<file path="src/rtl/bas_pkg.sv">
// Shared constants, types and the 4-bit borrow generate/propagate reduction
// for the borrow-lookahead subtractor.
package bas_pkg;

  localparam int WIDTH   = 16;
  localparam int GROUP   = 4;
  localparam int NGROUPS = WIDTH / GROUP;

  typedef struct packed {
    logic g;
    logic p;
  } gp_t;

  // Borrow out of a 4-bit group with zero borrow-in, and whether
  // a borrow-in would pass straight through the whole group.
  function automatic gp_t group_gp(
    input logic [GROUP-1:0] g,
    input logic [GROUP-1:0] p
  );
    gp_t r;
    r.g = g[3]
        | (p[3] & g[2])
        | (p[3] & p[2] & g[1])
        | (p[3] & p[2] & p[1] & g[0]);
    r.p = &p;
    return r;
  endfunction

endpackage

</file>
<file path="src/rtl/bas_lookahead4.sv">
// Combinational 4-wide borrow lookahead: internal borrows plus
// group generate/propagate.
module bas_lookahead4
  import bas_pkg::*;
(
  input  logic [3:0] g,
  input  logic [3:0] p,
  input  logic       cin,
  output logic [3:1] c,
  output logic       G,
  output logic       P
);

  gp_t gp;

  always_comb begin
    c[1] = g[0]
         | (p[0] & cin);
    c[2] = g[1]
         | (p[1] & g[0])
         | (p[1] & p[0] & cin);
    c[3] = g[2]
         | (p[2] & g[1])
         | (p[2] & p[1] & g[0])
         | (p[2] & p[1] & p[0] & cin);
    gp   = group_gp(g, p);
    G    = gp.g;
    P    = gp.p;
  end

endmodule

</file>
<file path="src/rtl/borrow_ahead_subtractor16.sv">
// Two-stage borrow-lookahead subtractor with valid/ready on both sides.
// Define BAS_SIGNED_OVF_EN to add a registered two's-complement ovf output.
module borrow_ahead_subtractor16
  import bas_pkg::*;
#(
  parameter int WIDTH = 16,
  parameter int GROUP = 4
) (
  input  logic             clk,
  input  logic             rst,
  input  logic             in_valid,
  output logic             in_ready,
  input  logic [WIDTH-1:0] a,
  input  logic [WIDTH-1:0] b,
  input  logic             bin,
  output logic             out_valid,
  input  logic             out_ready,
  output logic [WIDTH-1:0] diff,
  output logic             bout,
  output logic             Gm,
  output logic             Pm
`ifdef BAS_SIGNED_OVF_EN
  ,
  output logic             ovf
`endif
);

  localparam int NG = WIDTH / GROUP;

  // handshake
  logic v1;
  logic v2;
  logic s2_free;
  logic load;
  logic adv;

  assign s2_free   = !v2 | out_ready;
  assign in_ready  = !v1 | s2_free;
  assign load      = in_valid & in_ready;
  assign adv       = v1 & s2_free;
  assign out_valid = v2;

  // stage 1 combinational terms
  logic [WIDTH-1:0] g0;
  logic [WIDTH-1:0] p0;
  logic [NG-1:0]    gg0;
  logic [NG-1:0]    pg0;

  assign g0 = ~a & b;
  assign p0 = ~(a ^ b);

  for (genvar k = 0; k < NG; k++) begin : g_s1
    assign {gg0[k], pg0[k]} =
      group_gp(g0[GROUP*k +: GROUP], p0[GROUP*k +: GROUP]);
  end

  // stage 1 registers
  logic [WIDTH-1:0] x1;
  logic [WIDTH-1:0] g1;
  logic [WIDTH-1:0] p1;
  logic [NG-1:0]    gg1;
  logic [NG-1:0]    pg1;
  logic             bin1;
`ifdef BAS_SIGNED_OVF_EN
  logic             a_msb1;
  logic             b_msb1;
`endif

  always_ff @(posedge clk or posedge rst) begin
    if (rst) begin
      v1   <= 1'b0;
      x1   <= '0;
      g1   <= '0;
      p1   <= '0;
      gg1  <= '0;
      pg1  <= '0;
      bin1 <= 1'b0;
`ifdef BAS_SIGNED_OVF_EN
      a_msb1 <= 1'b0;
      b_msb1 <= 1'b0;
`endif
    end else begin
      v1 <= load | (v1 & !adv);
      if (load) begin
        x1   <= a ^ b;
        g1   <= g0;
        p1   <= p0;
        gg1  <= gg0;
        pg1  <= pg0;
        bin1 <= bin;
`ifdef BAS_SIGNED_OVF_EN
        a_msb1 <= a[WIDTH-1];
        b_msb1 <= b[WIDTH-1];
`endif
      end
    end
  end

  // stage 2: group borrow-ins by lookahead
  logic [3:1]       top_c;
  logic [NG-1:0]    cg;
  logic             gm_c;
  logic             pm_c;

  bas_lookahead4 u_top (
    .g   (gg1),
    .p   (pg1),
    .cin (bin1),
    .c   (top_c),
    .G   (gm_c),
    .P   (pm_c)
  );

  assign cg = {top_c, bin1};

  // per-group internal borrows
  logic [WIDTH-1:0] br;
  logic [NG-1:0]    grp_g;
  logic [NG-1:0]    grp_p;

  for (genvar k = 0; k < NG; k++) begin : g_s2
    logic [3:1] ci;
    bas_lookahead4 u_grp (
      .g   (g1[GROUP*k +: GROUP]),
      .p   (p1[GROUP*k +: GROUP]),
      .cin (cg[k]),
      .c   (ci),
      .G   (grp_g[k]),
      .P   (grp_p[k])
    );
    assign br[GROUP*k +: GROUP] = {ci, cg[k]};
  end

  // group G/P are already registered from stage 1
  logic unused_grp;
  assign unused_grp = ^{grp_g, grp_p};

  logic [WIDTH-1:0] diff_c;
  logic             bout_c;

  assign diff_c = x1 ^ br;
  assign bout_c = gm_c | (pm_c & bin1);

`ifdef BAS_SIGNED_OVF_EN
  logic ovf_c;
  assign ovf_c = (a_msb1 ^ b_msb1)
               & (diff_c[WIDTH-1] ^ a_msb1);
`endif

  always_ff @(posedge clk or posedge rst) begin
    if (rst) begin
      v2   <= 1'b0;
      diff <= '0;
      bout <= 1'b0;
      Gm   <= 1'b0;
      Pm   <= 1'b0;
`ifdef BAS_SIGNED_OVF_EN
      ovf  <= 1'b0;
`endif
    end else if (s2_free) begin
      v2 <= v1;
      if (v1) begin
        diff <= diff_c;
        bout <= bout_c;
        Gm   <= gm_c;
        Pm   <= pm_c;
`ifdef BAS_SIGNED_OVF_EN
        ovf  <= ovf_c;
`endif
      end
    end
  end

endmodule
</file>
<file path="config.mk">
export PLATFORM = ihp-sg13g2
export DESIGN_NAME = borrow_ahead_subtractor16
export DESIGN_NICKNAME = d
export VERILOG_FILES = /design/src/rtl/bas_pkg.sv /design/src/rtl/bas_lookahead4.sv /design/src/rtl/borrow_ahead_subtractor16.sv
export SDC_FILE = /design/constraint.sdc
export NUM_CORES = 1
export LEC_CHECK = 0
export ABC_AREA = 1
export CAP_MARGIN = 20
export CORE_AREA = 22 22 121 124
export CTS_BUF_LIST = sg13g2_buf_8
export CTS_CLUSTER_DIAMETER = 100
export DETAILED_ROUTE_END_ITERATION = 6
export DIE_AREA = 0 0 143 146
export DONT_BUFFER_PORTS = 1
export GPL_TIMING_DRIVEN = 0
export HOLD_SLACK_MARGIN = 0.15
export PLACE_DENSITY_LB_ADDON = 0.25
export SYNTH_ARGS = -nofsm -noshare
export SYNTH_HDL_FRONTEND = slang
export SYNTH_SLANG_ARGS = --single-unit
</file>
<file path="constraint.sdc">
create_clock -name clk -period 1.9 [get_ports clk]
set_input_delay 0.285 -clock clk [delete_from_list [all_inputs] [get_ports clk]]
set_output_delay 0.285 -clock clk [all_outputs]
set_load 0.1 [all_outputs]
</file>
==> impl_metrics.json <==
{
  "cts.htree.levels": 4,
  "fin_setup_tns_ps": -5020,
  "drt-total-wl_mm": 12.3,
  "post-place-ws_ps": -802,
  "gr-total-overflow": 0,
  "drv_cap": 0,
  "clk_pin_slew_ps": 30,
  "use_metal4_pct": 0.662,
  "via_per_inst": 6.39,
  "numPortBuffers": 0,
  "finalSetupViolCount": 48,
  "syn_nets": 387,
  "rr_worst_depth": 8,
  "irDropWorstVdd_uv": 5350,
  "ys.flop_type": "dfrbpq_1",
  "grt_pass1_vias": 2653,
  "drc": 0,
  "grt_use_metal3_pct": 12.0,
  "r2r-end": "bin1",
  "cts.sinks": 70,
  "worstSetupPathType": "flop to flop",
  "drt_iter0_drc": 166,
  "root_buffer": "buf_8",
  "violations": "max-fanout violations, negative setup slack",
  "fin_cells": 408,
  "p_leak_nw": 216,
  "status": "finished with violations",
  "num-fill-cells": 404,
  "drive_above_1_share_pct": 18.1,
  "powerDensity_nw_per_um2": 613,
  "synth.top_cells.by_area": "dfrbpq_1 57%, a21oi_1 8.2%, inv_1 4.5%",
  "slew_headroom_pct": 61.0,
  "fp.dieH_um": 146,
  "cp-end-kind": "flop",
  "syn_avg_cell_area_um2": 17.1,
  "crit_fanout": 8,
  "yosysTopAreaCellShare_pct": 57.2,
  "grt_busiest_layer": "Metal2",
  "antenna_found_initial": 0,
  "num_rows": 26,
  "design_area_um2": 7260,
  "critPathRequiredTime_ps": 2010,
  "grtUsageTotal_pct": 8.02,
  "synthesis.area_um2": 6000,
  "ys_top_cells_by_count": "70 x dfrbpq_1, 54 x a21oi_1, 50 x inv_1",
  "rsz0062_at_grt": "true",
  "dr.pass1.iters": 4,
  "fin_crit_sh_pct": 109,
  "yosys_warnings": 1,
  "core_region_area_um2": 9720,
  "timing.fmax_ghz": 0.484,
  "nets": 437,
  "hold_class": "input port to flop",
  "vias": 2606,
  "layout_setup_ws_ps": -167,
  "power_mw": 4.45,
  "die_width_um": 143,
  "ant_nets": 0,
  "crit_start": "out_valid",
  "min_from": "b[9]",
  "slew_viol_final": 0,
  "worst_slew_pin_slew_ps": 979,
  "grt_pass1_wl_mm": 17.8,
  "synth_most_common_cell": "dfrbpq_1",
  "cts_tree": "built",
  "clockBufferDepth": 2,
  "reg2reg_setup_slack_ps": -170,
  "drv_fanout": 1,
  "dp_hpwl_mm": 8.68,
  "synth-seq-cells": 70,
  "syn2layout_area_growth_pct": 21.0,
  "syn_inst": 350,
  "die_area_um2": 20900,
  "crit_end": "bin1",
  "skew_ps": 11.9,
  "worst_setup_path_start_kind": "flop",
  "r2r_start": "out_valid",
  "place_congestion": 0.494,
  "hold_ws_ps": 174,
  "tap_cells": 0,
  "numCtsBuffers": 17,
  "clk_latency_ps": 230,
  "period_minus_slack_ps": 2070,
  "use_metal2_pct": 20.4,
  "grt_start_max_net_pins": 17,
  "start_util_pct": 61.7,
  "io_pins": 58,
  "wl_per_cell_um": 30.1,
  "dp.cells": 374,
  "postPlaceCellArea_um2": 6240,
  "antenna_cells": 0,
  "critPathArrivalTime_ps": 2180,
  "final_hold_viol_count": 0,
  "fin_util_pct": 74.7,
  "yosysUniqueCellTypes": 28,
  "synth_largest_area_cell": "dfrbpq_1",
  "seq_area_frac_synth_pct": 57.2
}
## routing by layer
layer | routed length (µm) | vias to the layer above | share of wire, %
Metal3 | 5040 | 87 | 41
Metal5 | 0 | - | 0
Metal4 | 523 | 0 | 4.3
Metal2 | 6710 | 1211 | 55
Metal1 | - | 1308 | -
## what timing repair did
action                                 4_1_cts  5_1_grt
resized for setup                           41       25
setup buffers                                5        2
hold buffers                                 1        0
cloned                                       0        0
pin swaps                                    4        4
endpoints found under the hold margin        1        0
setup endpoints to repair                   50       46
## flip-flops by register name (all words and copies together), names as in the netlist, 4 cells and up
register,count
diff,16
p1,12
gg1,4
pg1,4
x1,16
g1,12
## where the power goes
group	internal [mW]	switching, mW	total [mW]
Clock	0.665	0.412	1.08
Combinational	0.258	0.271	0.529
Sequential	2.31	0.533	2.84
Total	3.23	1.22	4.45
## worst max-delay path: stages, from the launching register on
cell and delay, ps:
dfrbpq_2 340, nand3_1 860, nand2_2 170, buf_8 130, buf_16 70, buf_16 70, buf_16 70, buf_16 70
mux2_2 170
## cells in the final DEF (no fill, tap or decap), drive strengths merged
master / count
a21o: 13
nand2b: 2
buf: 59
mux2: 4
nor2b: 15
and2: 1
nand3: 9
nand2: 33
a21oi: 55
a22oi: 4
nor2: 32
inv: 61
xor2: 5
o21ai: 16
xnor2: 17
nand4: 3
nor3: 1
nand3b: 1
dlygate4sd3: 1
and3: 6
dfrbpq: 70
## cell families after synthesis
| family | after synthesis | synth area share [%] |
|---|---|---|
| mux | 4 | 1.24 |
| xor+xnor | 22 | 5.32 |
| simple gates | 103 | 15.0 |
| flops | 70 | 57.2 |
| compound gates | 88 | 14.3 |
| buf+inv | 63 | 6.96 |
## final cells by class
cell class                      count  area [µm²]  area share (%)
Inverter                           51         303            4.18
Multi-Input combinational cell    217        2230            30.7
Timing Repair Buffer               32         581            8.00
Clock buffer                       17         401            5.53
Buffer                             11         258            3.55
Clock inverter                     10        54.4           0.750
Sequential cell                    70        3430            47.3
## worst min-delay path by stage
stage          endpoint  cells past startpoint  slack [ps]
3_5_place_dp      g1[5]                      2         290
6_report          g1[9]                      2         170
5_1_grt          gg1[1]                      2         140
4_1_cts          g1[13]                      2         170
3_3_place_gp      g1[4]                      2         280
2_1_floorplan     g1[8]                      2         270
(Power assumes the default switching activity.)
